$ cat src/rtl/lcd_pkg.sv
// Shared types for the LCD refresh arbiter: panel status codes,
// arbiter FSM states and VRAM write-port widths.
package lcd_pkg;

   localparam int ROW_W  = 7;
   localparam int COL_W  = 2;
   localparam int DATA_W = 32;

   typedef enum logic [1:0] {
      LCD_INIT   = 2'd0,
      LCD_READY  = 2'd1,
      LCD_BUSY   = 2'd2,
      LCD_FINISH = 2'd3
   } lcd_status_t;

   typedef enum logic [1:0] {
      S_WAIT_INIT = 2'd0,
      S_IDLE      = 2'd1,
      S_REFRESH   = 2'd2,
      S_RELEASE   = 2'd3
   } arb_state_t;

endpackage

$ cat src/rtl/lcd_rr_arb2.sv
// Two-way round-robin picker with its pointer flop.
// Ports: clk, rst (async, active-high), en, req[1:0] -> gnt[1:0] (one-hot or 0).
module lcd_rr_arb2 (
   input  logic       clk,
   input  logic       rst,
   input  logic       en,
   input  logic [1:0] req,
   output logic [1:0] gnt
);

   // High when port B should win a tie (A was granted last).
   logic prefer_b;

   always_comb begin
      gnt = 2'b00;
      if (en) begin
         if (req[0] && (!req[1] || !prefer_b))
            gnt = 2'b01;
         else if (req[1])
            gnt = 2'b10;
      end
   end

   always_ff @(posedge clk or posedge rst) begin
      if (rst)
         prefer_b <= 1'b0;
      else if (|gnt)
         prefer_b <= gnt[0];
   end

endmodule

$ cat src/rtl/lcd_refresh_arbiter.sv
// Arbitrates lcd_top VRAM writes between ports A/B and owns I_refresh.
// Ports: clk, rst; a_*/b_* req/row/col/data/ack; sw_refresh; lcd_status;
//   lcd_vram_we/row/col/data, lcd_refresh; busy, dirty, frame_cnt.
// Optional: LCD_ARB_AUTO_REFRESH_EN enables the dirty-gated refresh timer.
module lcd_refresh_arbiter
   import lcd_pkg::*;
#(
   parameter int REFRESH_PERIOD = 5_000_000,
   parameter int TIMER_W        = 32
) (
   input  logic              clk,
   input  logic              rst,
   input  logic              a_req,
   input  logic [ROW_W-1:0]  a_row,
   input  logic [COL_W-1:0]  a_col,
   input  logic [DATA_W-1:0] a_data,
   output logic              a_ack,
   input  logic              b_req,
   input  logic [ROW_W-1:0]  b_row,
   input  logic [COL_W-1:0]  b_col,
   input  logic [DATA_W-1:0] b_data,
   output logic              b_ack,
   input  logic              sw_refresh,
   input  logic [1:0]        lcd_status,
   output logic              lcd_vram_we,
   output logic [ROW_W-1:0]  lcd_row,
   output logic [COL_W-1:0]  lcd_col,
   output logic [DATA_W-1:0] lcd_data,
   output logic              lcd_refresh,
   output logic              busy,
   output logic              dirty,
   output logic [15:0]       frame_cnt
);

   arb_state_t  state;
   lcd_status_t status;
   logic        pending;
   logic        timer_fire;
   logic        refresh_req;
   logic        grant_en;
   logic        refresh_go;
   logic        st_ready;
   logic        st_finish;
   logic [1:0]  elig;
   logic [1:0]  gnt;

   logic [ROW_W-1:0]  w_row;
   logic [COL_W-1:0]  w_col;
   logic [DATA_W-1:0] w_data;

   assign status    = lcd_status_t'(lcd_status);
   assign st_ready  = (status == LCD_READY);
   assign st_finish = (status == LCD_FINISH);

   // A request arriving this very cycle already blocks writes, so a
   // simultaneous sw_refresh and req resolves in favour of the refresh.
   assign refresh_req = pending | sw_refresh | timer_fire;
   assign grant_en    = (state == S_IDLE) & st_ready & ~refresh_req;
   // Never start a refresh while a write is on the VRAM port.
   assign refresh_go  = (state == S_IDLE) & refresh_req & ~lcd_vram_we;

   // A port is ineligible in its own ack cycle.
   assign elig = {b_req & ~b_ack, a_req & ~a_ack};

   lcd_rr_arb2 u_rr (
      .clk (clk),
      .rst (rst),
      .en  (grant_en),
      .req (elig),
      .gnt (gnt)
   );

   always_comb begin
      w_row  = a_row;
      w_col  = a_col;
      w_data = a_data;
      unique case (1'b1)
         gnt[1]: begin
            w_row  = b_row;
            w_col  = b_col;
            w_data = b_data;
         end
         default: ;
      endcase
   end

`ifdef LCD_ARB_AUTO_REFRESH_EN
   localparam logic [TIMER_W-1:0] T_LAST = TIMER_W'(REFRESH_PERIOD - 1);

   logic [TIMER_W-1:0] timer;
   logic               t_wrap;

   assign t_wrap     = (state == S_IDLE) && (timer == T_LAST);
   assign timer_fire = t_wrap & dirty;

   always_ff @(posedge clk or posedge rst) begin
      if (rst)
         timer <= '0;
      else if (state == S_IDLE)
         timer <= t_wrap ? '0 : timer + TIMER_W'(1);
   end
`else
   logic unused_cfg;

   assign timer_fire = 1'b0;
   assign unused_cfg = ^{32'(REFRESH_PERIOD), 32'(TIMER_W)};
`endif

   // busy is registered so every output reads 0 while in reset; it
   // follows the state register from the first clock onward.
   always_ff @(posedge clk or posedge rst) begin
      if (rst) begin
         state       <= S_WAIT_INIT;
         pending     <= 1'b0;
         a_ack       <= 1'b0;
         b_ack       <= 1'b0;
         lcd_vram_we <= 1'b0;
         lcd_row     <= '0;
         lcd_col     <= '0;
         lcd_data    <= '0;
         lcd_refresh <= 1'b0;
         busy        <= 1'b0;
         dirty       <= 1'b0;
         frame_cnt   <= '0;
      end else begin
         lcd_vram_we <= |gnt;
         a_ack       <= gnt[0];
         b_ack       <= gnt[1];
         if (|gnt) begin
            lcd_row  <= w_row;
            lcd_col  <= w_col;
            lcd_data <= w_data;
            dirty    <= 1'b1;
         end

         if (refresh_go)
            pending <= 1'b0;
         else if (refresh_req)
            pending <= 1'b1;

         unique case (state)
            S_WAIT_INIT: begin
               busy <= ~st_ready;
               if (st_ready)
                  state <= S_IDLE;
            end
            S_IDLE: begin
               busy <= refresh_go;
               if (refresh_go) begin
                  state       <= S_REFRESH;
                  lcd_refresh <= 1'b1;
                  dirty       <= 1'b0;
               end
            end
            S_REFRESH: begin
               busy <= 1'b1;
               if (st_finish) begin
                  state       <= S_RELEASE;
                  lcd_refresh <= 1'b0;
                  frame_cnt   <= frame_cnt + 16'd1;
               end
            end
            S_RELEASE: begin
               busy <= ~st_ready;
               if (st_ready)
                  state <= S_IDLE;
            end
         endcase
      end
   end

endmodule

$ cat config.mk
export PLATFORM = ihp-sg13g2
export DESIGN_NAME = lcd_refresh_arbiter
export DESIGN_NICKNAME = d
export VERILOG_FILES = /design/src/rtl/lcd_pkg.sv /design/src/rtl/lcd_rr_arb2.sv /design/src/rtl/lcd_refresh_arbiter.sv
export SDC_FILE = /design/constraint.sdc
export NUM_CORES = 1
export LEC_CHECK = 0
export BUFFER_PORTS_ARGS = -buffer_cell sg13g2_buf_2
export CAP_MARGIN = 30
export CORE_MARGIN = 24
export CORE_UTILIZATION = 44
export DETAILED_ROUTE_END_ITERATION = 12
export PLACE_DENSITY_LB_ADDON = 0.3
export RECOVER_POWER = 50
export SKIP_LAST_GASP = 1
export SLEW_MARGIN = 0
export SYNTH_ARGS = -nofsm -noshare
export SYNTH_HDL_FRONTEND = slang
export SYNTH_SLANG_ARGS = --single-unit
$ cat constraint.sdc
create_clock -name clk -period 1.7 [get_ports clk]
set_clock_uncertainty 0.2 [all_clocks]
set_input_delay 0.085 -clock clk [delete_from_list [all_inputs] [get_ports clk]]
set_output_delay 0.085 -clock clk [all_outputs]
set_load 0.02 [all_outputs]
### After elaboration in Yosys (flattened, before gate mapping)

Index checks and enable logic that the tools add are counted.

* register bits: 67
* latch bits: 0
* memory bits (writable): 0
* bits in read-only memories: 0
* output and inout port bits: 63
* logic and storage cells: 65
* memories kept: 0

* add/sub/neg operators: 1
* multiply operators: 0
* divide/modulo/power cells: 0
* $lt $le $gt $ge: 0
* equal/unequal tests: 8
* shift operators: 0
* muxes and demuxes: 19
* bitwise logic cells: 12
* reduce and logical (&&, ||, !) cells: 12

Operators with widths (number)
* $mux W32: 1
* $add A16 B1 Y16 const B: 1
* $mux W2: 7
* $mux W1: 7
* $mux W7: 1
* $and A1 B1 Y1: 6
* $eq A2 B2 Y1 const B: 3
* $pmux W2 S3: 1
* $reduce_and A3 Y1: 2
* $not A1 Y1: 5
* $eq A2 B1 Y1 const B: 2
* $ne A2 B2 Y1 const B: 2
* $reduce_bool A2 Y1: 2
* $reduce_or A2 Y1: 2
* $pmux W1 S3: 1
* $logic_not A1 Y1: 2
* $logic_not A2 Y1: 1
* $ne A2 B1 Y1 const B: 1
* $pmux W1 S2: 1
* $reduce_and A2 Y1: 1
* $logic_and A1 B1 Y1: 1
* $logic_or A1 B1 Y1: 1
* $or A1 B1 Y1: 1

### Logic depth before layout (Yosys ltp)

Gate-level depths: netlist (run 1).

* depth in word-level cells: 11
* depth in mapped cells: 6
* mapped depth without buffers: 4

### By module

A second synthesis (run 1) with hierarchy kept.

* cells, all modules: 326
* area total of the unflattened synthesis: 5641.0 um^2

By module, submodules not included
* lcd_refresh_arbiter: times used 1, cells each 317, area each 5524.8 um^2, sequential area each 3233.3 um^2
* lcd_rr_arb2: times used 1, cells each 9, area each 116.1 um^2, sequential area each 49.0 um^2

### Worst setup path after synthesis (run 1)

OpenSTA, ideal clock, no wires.

* kind: register -> register
* start: register frame_cnt[1]
* end: register frame_cnt[9]
* arrival time: 0.986 ns
* data required time: 1.375 ns
* slack: 0.389 ns
* cell stages (with the launch flop): 5
* buffers on the path: 0
* clock period less this slack: 1.311 ns
* cells stage by stage: dfrbpq_1 -> nand3_1 -> nor4_2 -> nand4_1 -> xnor2_1

* longest elaborated chain between the ends: 1

RTL lines
* start: declaration: RTL line lcd_refresh_arbiter.sv:32 `output logic [15:0] frame_cnt`
* start signal: assignment: RTL line lcd_refresh_arbiter.sv:160 `frame_cnt <= frame_cnt + 16'd1;`
* $add A16 B1 Y16: RTL line lcd_refresh_arbiter.sv:160

No other way between the ends.
A chain may end at the register's enable or synchronous reset.

### Worst setup path in the final report (run 1)

* start: register state[0]
* end: register lcd_data[1]

* longest elaborated chain between the ends: 5
* elaborated cells on any way between the ends: 6
* classes of those cells: eq/ne (1); mux (2); bitwise (2); reduce/logical (1)

RTL lines
* start: declaration: RTL line lcd_refresh_arbiter.sv:35 `arb_state_t state;`
* start signal: assignment: RTL line lcd_refresh_arbiter.sv:113 `state <= S_WAIT_INIT;`
* start signal: assignment: RTL line lcd_refresh_arbiter.sv:145 `state <= S_IDLE;`
* start signal: assignment: RTL line lcd_refresh_arbiter.sv:150 `state <= S_REFRESH;`
* $eq A2 B1 Y1 (*): RTL line lcd_refresh_arbiter.sv:58 `assign grant_en = (state == S_IDLE) & st_ready & ~refresh_req;`
* $and A1 B1 Y1 (*) (2 in a row): RTL line lcd_refresh_arbiter.sv:58
* $mux W2 (*): RTL line lcd_rr_arb2.sv:16 `if (en) begin`
* $mux W32 / $reduce_or A2 Y1 (equally long branches): RTL line lcd_refresh_arbiter.sv:77, lcd_refresh_arbiter.sv:129
* end signal: assignment: RTL line lcd_refresh_arbiter.sv:132 `lcd_data <= w_data;`
* end: declaration: RTL line lcd_refresh_arbiter.sv:28 `output logic [DATA_W-1:0] lcd_data,`

Mark *: on every way between the ends. The rest lies on a longest branch, timed or not.

==> qor.txt, run 1 <==
status = finished, violations left
violated checks = fanout limit
Antenna Cells = 0
Mapped Avg Cell Area = 17.90 um2
routability congestion estimate = 0.5785
wire length per cell = 28.14 um
DRT antenna net count = 0
initial core utilization = 45.93%
TritonCTS clock tree = built
Peak VDD IR = 5.687 mV
Cell Area, Synth = 5728 um2
Final Slew Violations = 0
NumNets Final = 698
Gate Count Post-Synth = 320
Longest Clk Path Bufs = 2
PD cells = 603.6 nW/um2
Area growth syn-to-layout = 58.50%
Worst-Margin Slew = 513.4 ps
CP startpoint kind = flip-flop
# fillers = 564
H-tree Lvls = 4
Warnings, synthesis = 1
design area = 9079 um2
WP data arrival = 1540 ps
Top FF cell, synth = dfrbpq_1
normalized max-slew margin = 79.52%
Final period util = 91.24%
chip width = 162.1 um
critical path required time = 1690 ps
Synth area leaders = dfrbpq_1, a221oi_1, inv_1, a21oi_1, xnor2_1
overall global routing resource usage = 9.078%
Rows = 29
max-cap viol count = 0
P_leak = 290.8 nW
share of layout cells above drive strength 1 = 20.00%
final setup vio count = 0
crit-path max FO = 8
Sequential Power Share = 55.7%
count of different cell masters after synthesis = 28
largest net degree at the start of global routing = 17
dpl hpwl = 12.03 mm
nature of the critical path endpoint = flip-flop
Final Hold Fails = 0
Synth Net Count = 409
maximum clock rate = 644.7 MHz
Net Switching = 1.376 mW
Tap Cells = 0
Synth top area share = 57.30%
Switching Fraction = 25.11%
Post-DP Area = 7236 um2
internal power = 4.104 mW
via count = 3401
register area share after synthesis = 57.30%
DR DRC count = 0
most common library cells after synthesis = inv_1, dfrbpq_1, a21oi_1
Die H = 162.1 um
DIE AREA = 26270 um2
Skew-Pair Late Insertion Delay = 330 ps
# clock sinks = 67
TritonRoute pass-1 iters = 4
fin util = 72.81%
DR iter-0 viols = 238
unrepaired setup endpoints after global routing = no
min-delay worst type = reg -> reg
Yosys reg bits = 67
max-fanout violation count = 1
TritonCTS buffer count = 17
first-pass GRT wire length = 26.14 mm
port bufs = 151
Comb pwr share = 22.7%
initial antenna violation count = 0
Clock Tree Root = buf_4
Setup CP Type = reg -> reg
routed vias/inst = 5.485
Placeable Area = 12470 um2
Setup TNS Final = 0 ps
area leader, netlist = dfrbpq_1
clock share of power = 21.6%
I/O Pins = 152
Final min period = 1551 ps
count leader, synth = inv_1
CTS clk-pin slew, worst paths = 30 ps
Hold Slack = 88.37 ps
global route total overflow = 0
vias in the first global route = 3534
final WL = 17.45 mm
[worst paths after layout]
check                                     endpoint  depth (start not counted)  slack [ps]                  from
max                        lcd_data[1]$_DFFE_PP0P_                          7         150  state[0]$_DFFE_PP0P_
min                                dirty$_DFF_PP0_                          2          90       dirty$_DFF_PP0_
max reg2reg                lcd_data[1]$_DFFE_PP0P_                          7         150  state[0]$_DFFE_PP0P_
min reg2reg                        dirty$_DFF_PP0_                          2          90       dirty$_DFF_PP0_
max in group asynchronous  lcd_data[8]$_DFFE_PP0P_                          5         480                   rst
min in group asynchronous      pending$_DFFE_PP0P_                          3         290                   rst
[metrics by stage]
stage               cells  worst slack (ps)  power (mW)
global route          620             57.62       5.738
CTS                   616             58.79       5.597
finish                620             149.0       5.480
detailed placement    496             113.6       4.254
floorplan             320             36.16       3.643
global placement      495             285.4       4.219
[what timing repair did]
item	4_1_cts	5_1_grt
hold buffers	90	0
endpoints found under the setup margin	0	8
setup buffers	0	4
endpoints found under the hold margin	65	0
resized for setup	0	1
[critical path, stage by stage (launching register included)]
cell and delay, ps:
dfrbpq_1 230, nor2b_1 170, nand4_1 200, a21oi_2 180, buf_8 130, buf_2 80, buf_2 120, a221oi_1 110
[final cells by class]
class	count	area (um2)	share of cell area, %
clock inverter	13	70.76	0.7794
timing repair buffer	288	3159	34.79
clock buffer	17	391.9	4.317
inverter	87	473.6	5.216
sequential	67	3282	36.15
multi-input combinational	148	1702	18.75
[power groups by stage]
stage | sequential, mW | combinational, mW | clock (mW)
2_1_floorplan | 3.30 | 0.345 | 0
4_1_cts | 3.05 | 1.34 | 1.21
5_1_grt | 3.09 | 1.37 | 1.27
3_3_place_gp | 3.06 | 1.16 | 0
3_5_place_dp | 3.07 | 1.19 | 0
6_report | 3.05 | 1.24 | 1.19
[flip-flops by register name, indices dropped and copies added, names as in the netlist]
| name | count |
|---|---|
| dirty | 1 |
| b_ack | 1 |
| frame_cnt | 16 |
| state | 2 |
| lcd_data | 32 |
| busy | 1 |
| lcd_refresh | 1 |
| pending | 1 |
| lcd_row | 7 |
| u_rr.prefer_b | 1 |
| a_ack | 1 |
| lcd_vram_we | 1 |
| lcd_col | 2 |
[cells by family (layout without fill, tap and decap cells)]
group | count (synthesis) | in the layout | share of synthesized area, %
AO/OA/AOI/OAI | 90 | 90 | 18.47
XOR/XNOR | 17 | 17 | 4.308
AND/OR/NAND/NOR | 41 | 41 | 6.937
flip-flops | 67 | 67 | 57.30
buffers and inverters | 105 | 405 | 12.99
[per-layer routing]
layer	GRT usage (%)	routed length [um]
Metal5	0	0
Metal3	12.90	6979
Metal4	0.2759	815
Metal2	24.50	9652
[placed cells by master, fill, tap and decap left out]
cell,count
and3_1,2
nand2_1,7
or2_2,1
o21ai_1,2
a21o_1,2
nor2b_1,4
and2_1,2
nand2b_2,1
a21oi_2,2
or3_2,1
buf_4,3
dlygate4sd3_1,90
xor2_1,2
a221oi_1,41
buf_1,97
buf_2,95
and4_1,1
nand3_1,7
nand2b_1,1
nor2_1,5
nor4_1,1
nand4_1,4
xnor2_1,15
buf_8,20
nor3_1,1
nor4_2,1
or2_1,2
dfrbpq_1,67
a21oi_1,43
inv_1,100
(Power assumes the default switching activity.)
==> run 2: changes to the inputs <==
--- a/config.mk
+++ b/config.mk
@@ -7,6 +7,7 @@
 export LEC_CHECK = 0
 export BUFFER_PORTS_ARGS = -buffer_cell sg13g2_buf_2
 export CAP_MARGIN = 30
+export CORE_ASPECT_RATIO = 0.6
 export CORE_MARGIN = 24
 export CORE_UTILIZATION = 44
 export DETAILED_ROUTE_END_ITERATION = 12
==> run 2 against run 1 <==
Compared with the run above: the flow still finishes with violations (fanout limit); clock power increased by 69%; highest routed layer unchanged; routed wire length increased by 2.4%; count of clock-buffer cells in the layout is the same; critical path depth up 1; largest cell class unchanged; global-route usage is 0.16 points lower; largest power group unchanged.
==> qor.txt, run 2 (synthesis results as in run 1) <==
status = finished, violations left
violated checks = fanout limit
WL Metal3 = 8.176 mm (+17%)
crit-path max FO = 5 (-3)
Placeable Area = 12210 um2 (-2.1%)
max FFs per register = 32 (unchanged)
Final period util = 99.35% (+8.1 points)
Final Hold Fails = 0 (unchanged)
I/O Pins = 152 (unchanged)
dpl hpwl = 12.19 mm (+1.3%)
commonest non-fill, non-tap cell in the layout = buf_1
Worst-Margin Slew = 244.6 ps (-268.8 ps)
first-pass GRT wire length = 26.42 mm (+1.1%)
# clock sinks = 67 (unchanged)
Longest Clk Path Bufs = 2 (unchanged)
Setup TNS Final = 0 ps (unchanged)
CP delay by family, top = buffers and inverters
Skew-Pair Late Insertion Delay = 290 ps (-40 ps)
Peak VDD IR = 13.51 mV (+140%)
Hold Slack = 72.05 ps (-16.32 ps)
Setup CP Type = in -> reg
routed vias/inst = 5.411 (-1.4%)
hold depth = 5 (+3)
initial antenna violation count = 0 (unchanged)
Tap Cells = 0 (unchanged)
PD cells = 665.5 nW/um2 (+10%)
R2R Path Start = state[0]$_DFFE_PP0P_
H-tree Lvls = 4 (unchanged)
critical path required time = 1670 ps (-20 ps)
max-cap viol count = 0 (unchanged)
final worst slack = 11.07 ps (-137.9 ps)
DIE AREA = 26640 um2 (+1.4%)
port bufs = 151 (unchanged)
nature of the critical path endpoint = flip-flop
TritonCTS buffer count = 17 (unchanged)
Clock Tree Root = buf_8
Metal4 wire len = 481 um (-41%)
Antenna Cells = 0 (unchanged)
normalized max-slew margin = 90.25% (+11 points)
HP Start = b_req
NumNets Final = 711 (+1.9%)
vias in the first global route = 3719 (+5.2%)
initial core utilization = 46.90% (+0.96 points)
WP data arrival = 1660 ps (+120 ps)
critical path's most frequent cell = dlygate4sd3_1
share of layout cells above drive strength 1 = 20.06% (+0.063 points)
Largest regs = lcd_data (32), frame_cnt (16), lcd_row (7)
CP startpoint kind = input pin
Post-DP Area = 7189 um2 (-0.65%)
TritonRoute pass-1 iters = 4 (unchanged)
DR DRC count = 0 (unchanged)
CTS clk-pin slew, worst paths = 30 ps (about the same)
FF-to-FF path depth = 6 (-1)
routability congestion estimate = 0.5894 (+1.9%)
TritonCTS clock tree = built
wire length per cell = 28.23 um (+0.33%)
Overall Power = 6.348 mW (+16%)
final setup vio count = 0 (unchanged)
critical path, cell by cell = dlygate4sd3_1 -> buf_2 -> nor2b_2 -> nand4_1 -> a21oi_2 -> buf_1 -> a221oi_1 -> dlygate4sd3_1
final WL = 17.87 mm (+2.4%)
Setup crit start = lcd_status[0]
Biggest register = lcd_data
Area growth syn-to-layout = 66.55%
fin util = 78.10% (+5.3 points)
P_leak = 259.9 nW (-11%)
number of cells on the critical path = 8 (+1)
Slowest-stage cell, CP = dlygate4sd3_1
Metal2 Wirelength = 9.214 mm (-4.5%)
Final Slew Violations = 0 (unchanged)
CP Buf/Inv Count = 4 (+1)
max-fanout violation count = 1 (unchanged)
pre-CTS worst setup slack = 218.1 ps (+104.6 ps)
DR iter-0 viols = 293 (+23%)
largest net degree at the start of global routing = 17 (unchanged)
most frequent cells in the layout = buf_1, inv_1, buf_2
via count = 3425 (+0.71%)
slowest stage delay, CP = 400 ps (+170 ps)
Final min period = 1689 ps (+137.9 ps)
design area = 9540 um2 (+5.1%)
chip width = 195.3 um (+20%)
global route total overflow = 0 (unchanged)
fin cells = 633 (+2.1%)
maximum clock rate = 592.1 MHz (-8.2%)
Die H = 136.4 um (-16%)
DRT antenna net count = 0 (unchanged)
min-delay worst type = in -> reg
Inst Count DP = 498 (+0.40%)
Rows = 22 (-24%)
overall global routing resource usage = 8.916% (-0.16 points)
[run 2: where the power goes]
group          switching [mW]  internal, mW
clock network           0.577          1.43
logic                   0.713         0.558
registers               0.221          2.85
total                    1.51          4.84
[run 2: timing repair]
item,CTS,global route
setup buffers,0,9
hold buffers,96,0
hold endpoints to repair,62,0
setup endpoints to repair,0,6
gates resized for setup,0,5
[run 2: final timing paths]
path,endpoint,slack [ps]
hold / removal,b_ack$_DFF_PP0_,70
max in group asynchronous,lcd_data[30]$_DFFE_PP0P_,450
hold reg to reg,frame_cnt[15]$_DFFE_PP0P_,80
setup / recovery,lcd_data[4]$_DFFE_PP0P_,10
min in group asynchronous,frame_cnt[5]$_DFFE_PP0P_,260
setup reg to reg,lcd_data[4]$_DFFE_PP0P_,30
[run 2: tightest hold or removal path, cell delays in order]
cell,delay [ps]
buf_2,60
nor2b_1,100
nand4_1,80
a21oi_2,60
buf_2,130
[run 2: final cells by class]
| type | count | area (um2) |
|---|---|---|
| clock buffers | 17 | 749.3 |
| repair buffers | 301 | 3250 |
| clock inverters | 13 | 70.76 |
| fillers | 498 | 2674 |
| inverters | 87 | 473.6 |
| multi-input cells | 148 | 1715 |
| flip-flops and latches | 67 | 3282 |
[run 2: layer usage]
layer | track usage [%] | vias up | share of wire [%]
Metal3 | 14.61 | 104 | 46
Metal2 | 21.84 | 1576 | 52
Metal4 | 0.2255 | 0 | 2.7
Metal5 | 0 | - | 0
Metal1 | - | 1745 | -
==> run 3: changes to the inputs <==
--- a/config.mk
+++ b/config.mk
@@ -9,7 +9,7 @@
 export CAP_MARGIN = 30
 export CORE_ASPECT_RATIO = 0.6
 export CORE_MARGIN = 24
-export CORE_UTILIZATION = 44
+export CORE_UTILIZATION = 36
 export DETAILED_ROUTE_END_ITERATION = 12
 export PLACE_DENSITY_LB_ADDON = 0.3
 export RECOVER_POWER = 50
==> run 3 against run 2 <==
Compared with the run above: the run still ends with fanout limit unresolved; cell area decreased by 2.1%; die area increased by 15%; first-iteration DRC count decreased by 25%; register-to-register slack improved by 70 ps; sequential share of layout area increased by 0.75 points; power decreased by 0.61%; routed wire length decreased by 3.4%; sequential power about the same; hold slack got worse by 28 ps; count of clock-buffer cells in the layout unchanged; largest power group unchanged.
==> qor.txt, run 3 (synthesis results as in run 1) <==
commonest non-fill, non-tap cell in the layout = inv_1
I/O Pins = 152 (unchanged)
largest net degree at the start of global routing = 17 (unchanged)
chip width = 210.8 um (+8.0%)
Worst-Margin Slew = 476.4 ps (+231.9 ps)
CTS clk-pin slew, worst paths = 30 ps (about the same)
FF-to-FF path depth = 6 (unchanged)
Slowest-stage cell, CP = dlygate4sd3_1
Placeable Area = 15380 um2 (+26%)
wire length per cell = 28.07 um (-0.60%)
PD cells = 675.8 nW/um2 (+1.5%)
Final min period = 1613 ps (-76.13 ps)
initial antenna violation count = 0 (unchanged)
via count = 3292 (-3.9%)
HP Start = a_req
initial core utilization = 37.25% (-9.6 points)
maximum clock rate = 620.0 MHz (+4.7%)
Final Slew Violations = 0 (unchanged)
Die H = 145.7 um (+6.8%)
final WL = 17.26 mm (-3.4%)
share of layout cells above drive strength 1 = 19.84% (-0.23 points)
hold path endpoint = b_ack$_DFF_PP0_
Setup TNS Final = 0 ps (unchanged)
Clock Tree Root = buf_8
unrepaired setup endpoints after global routing = no
pre-CTS worst setup slack = 174.2 ps (-43.99 ps)
Final period util = 94.87% (-4.5 points)
crit-path max FO = 8 (+3)
TritonCTS buffer count = 17 (unchanged)
design area = 9337 um2 (-2.1%)
DIE AREA = 30720 um2 (+15%)
Rows = 25 (+14%)
Peak VDD IR = 6.196 mV (-54%)
DR DRC count = 0 (unchanged)
slowest stage delay, CP = 400 ps (about the same)
violated checks = fanout limit
dpl hpwl = 12.31 mm (+0.93%)
Post-DP Area = 7161 um2 (-0.38%)
final setup vio count = 0 (unchanged)
WL Metal3 = 7.904 mm (-3.3%)
max FFs per register = 32 (unchanged)
Final Hold Fails = 0 (unchanged)
P_leak = 461.0 nW (+77%)
Setup CP Type = in -> reg
H-tree Lvls = 4 (unchanged)
Antenna Cells = 0 (unchanged)
TritonCTS clock tree = built
global route total overflow = 0 (unchanged)
routability congestion estimate = 0.5815 (-1.3%)
Hold Slack = 43.91 ps (-28.14 ps)
flop-to-flop setup slack = 100 ps (+70 ps)
CP startpoint kind = input pin
final worst slack = 87.20 ps (+76.13 ps)
Tap Cells = 0 (unchanged)
port bufs = 151 (unchanged)
fin util = 60.72% (-17 points)
Skew-Pair Late Insertion Delay = 290 ps (about the same)
max-fanout violation count = 1 (unchanged)
hold depth = 4 (-1)
first-pass GRT wire length = 25.84 mm (-2.2%)
Reg-to-Reg End = lcd_data[18]$_DFFE_PP0P_
critical path's most frequent cell = dlygate4sd3_1
# clock sinks = 67 (unchanged)
vias in the first global route = 3552 (-4.5%)
nature of the critical path endpoint = flip-flop
Biggest register = lcd_data
overall global routing resource usage = 7.501% (-1.4 points)
R2R Path Start = state[0]$_DFFE_PP0P_
routed vias/inst = 5.353 (-1.1%)
max-cap viol count = 0 (unchanged)
min-delay worst type = in -> reg
NumNets Final = 693 (-2.5%)
Metal2 Wirelength = 8.921 mm (-3.2%)
status = finished, violations left
WP data arrival = 1580 ps (-80 ps)
critical path required time = 1670 ps (about the same)
DRT antenna net count = 0 (unchanged)
DR iter-0 viols = 221 (-25%)
Area growth syn-to-layout = 63.00%
Largest regs = lcd_data (32), frame_cnt (16), lcd_row (7)
TritonRoute pass-1 iters = 4 (unchanged)
most frequent cells in the layout = inv_1, buf_1, buf_2
Longest Clk Path Bufs = 2 (unchanged)
critical path, cell by cell = dlygate4sd3_1 -> buf_2 -> nor2b_2 -> nand4_1 -> a21oi_2 -> buf_4 -> a221oi_1 -> dlygate4sd3_1
normalized max-slew margin = 81.00% (-9.2 points)
Metal4 wire len = 434 um (-9.8%)
-- run 3: cell count changes in the layout (fill, tap and decap cells not counted), moves of 2 or more --
cell	delta
dlygate4sd3_1	-7
buf_1	-7
buf_2	-5
buf_4	+2
-- run 3: cell type report --
| class | instances | area (um2) |
|---|---|---|
| Fill cell | 796 | 6040 |
| Clock inverter | 13 | 70.76 |
| Inverter | 87 | 473.6 |
| Timing Repair Buffer | 283 | 3045 |
| Multi-Input combinational cell | 148 | 1716 |
| Sequential cell | 67 | 3282 |
| Clock buffer | 17 | 749.3 |
-- run 3: critical path, delay by kind of cell --
kind | cells | cell delay (ps)
AO/OA/AOI/OAI | 2 | 190
buffers and inverters | 4 | 990
AND/OR/NAND/NOR | 2 | 320
-- run 3: through the flow --
step / instances / total power, mW
finish: 615 / 6.309
global route: 615 / 6.585
CTS: 614 / 6.439
detailed placement: 495 / 4.264
global placement: 495 / 4.237
floorplan: 320 / 3.643
-- run 3: report_power, final --
| part | total, mW | switching [mW] | internal [mW] |
|---|---|---|---|
| registers | 3.05 | 0.203 | 2.85 |
| clock network | 2.00 | 0.572 | 1.43 |
| logic | 1.26 | 0.727 | 0.528 |
-- run 3: routing by layer --
metal | share of wire [%] | GRT usage, %
Metal2 | 52 | 18.35
Metal5 | 0 | 0
Metal4 | 2.5 | 0.07119
Metal3 | 46 | 12.24
-- run 3: worst max-delay path by stage --
stage / from / to / slack, ps / cells past startpoint
after floorplan: rst / a_ack$_DFF_PP0_ / 40 / 1
after global placement: state[0]$_DFFE_PP0P_ / lcd_col[1]$_DFFE_PP0P_ / 230 / 6
after detailed placement: state[0]$_DFFE_PP0P_ / lcd_data[24]$_DFFE_PP0P_ / 170 / 6
after CTS: lcd_status[0] / lcd_data[18]$_DFFE_PP0P_ / 20 / 8
after global routing: lcd_status[0] / lcd_data[18]$_DFFE_PP0P_ / 4 / 8
final: lcd_status[0] / lcd_data[18]$_DFFE_PP0P_ / 90 / 8
-- run 3: what timing repair did --
item                                    in CTS  in global routing
setup buffers                                0                  1
hold buffers                                89                  0
endpoints found under the setup margin       0                  1
endpoints found under the hold margin       64                  0
resized for setup                            0                  5
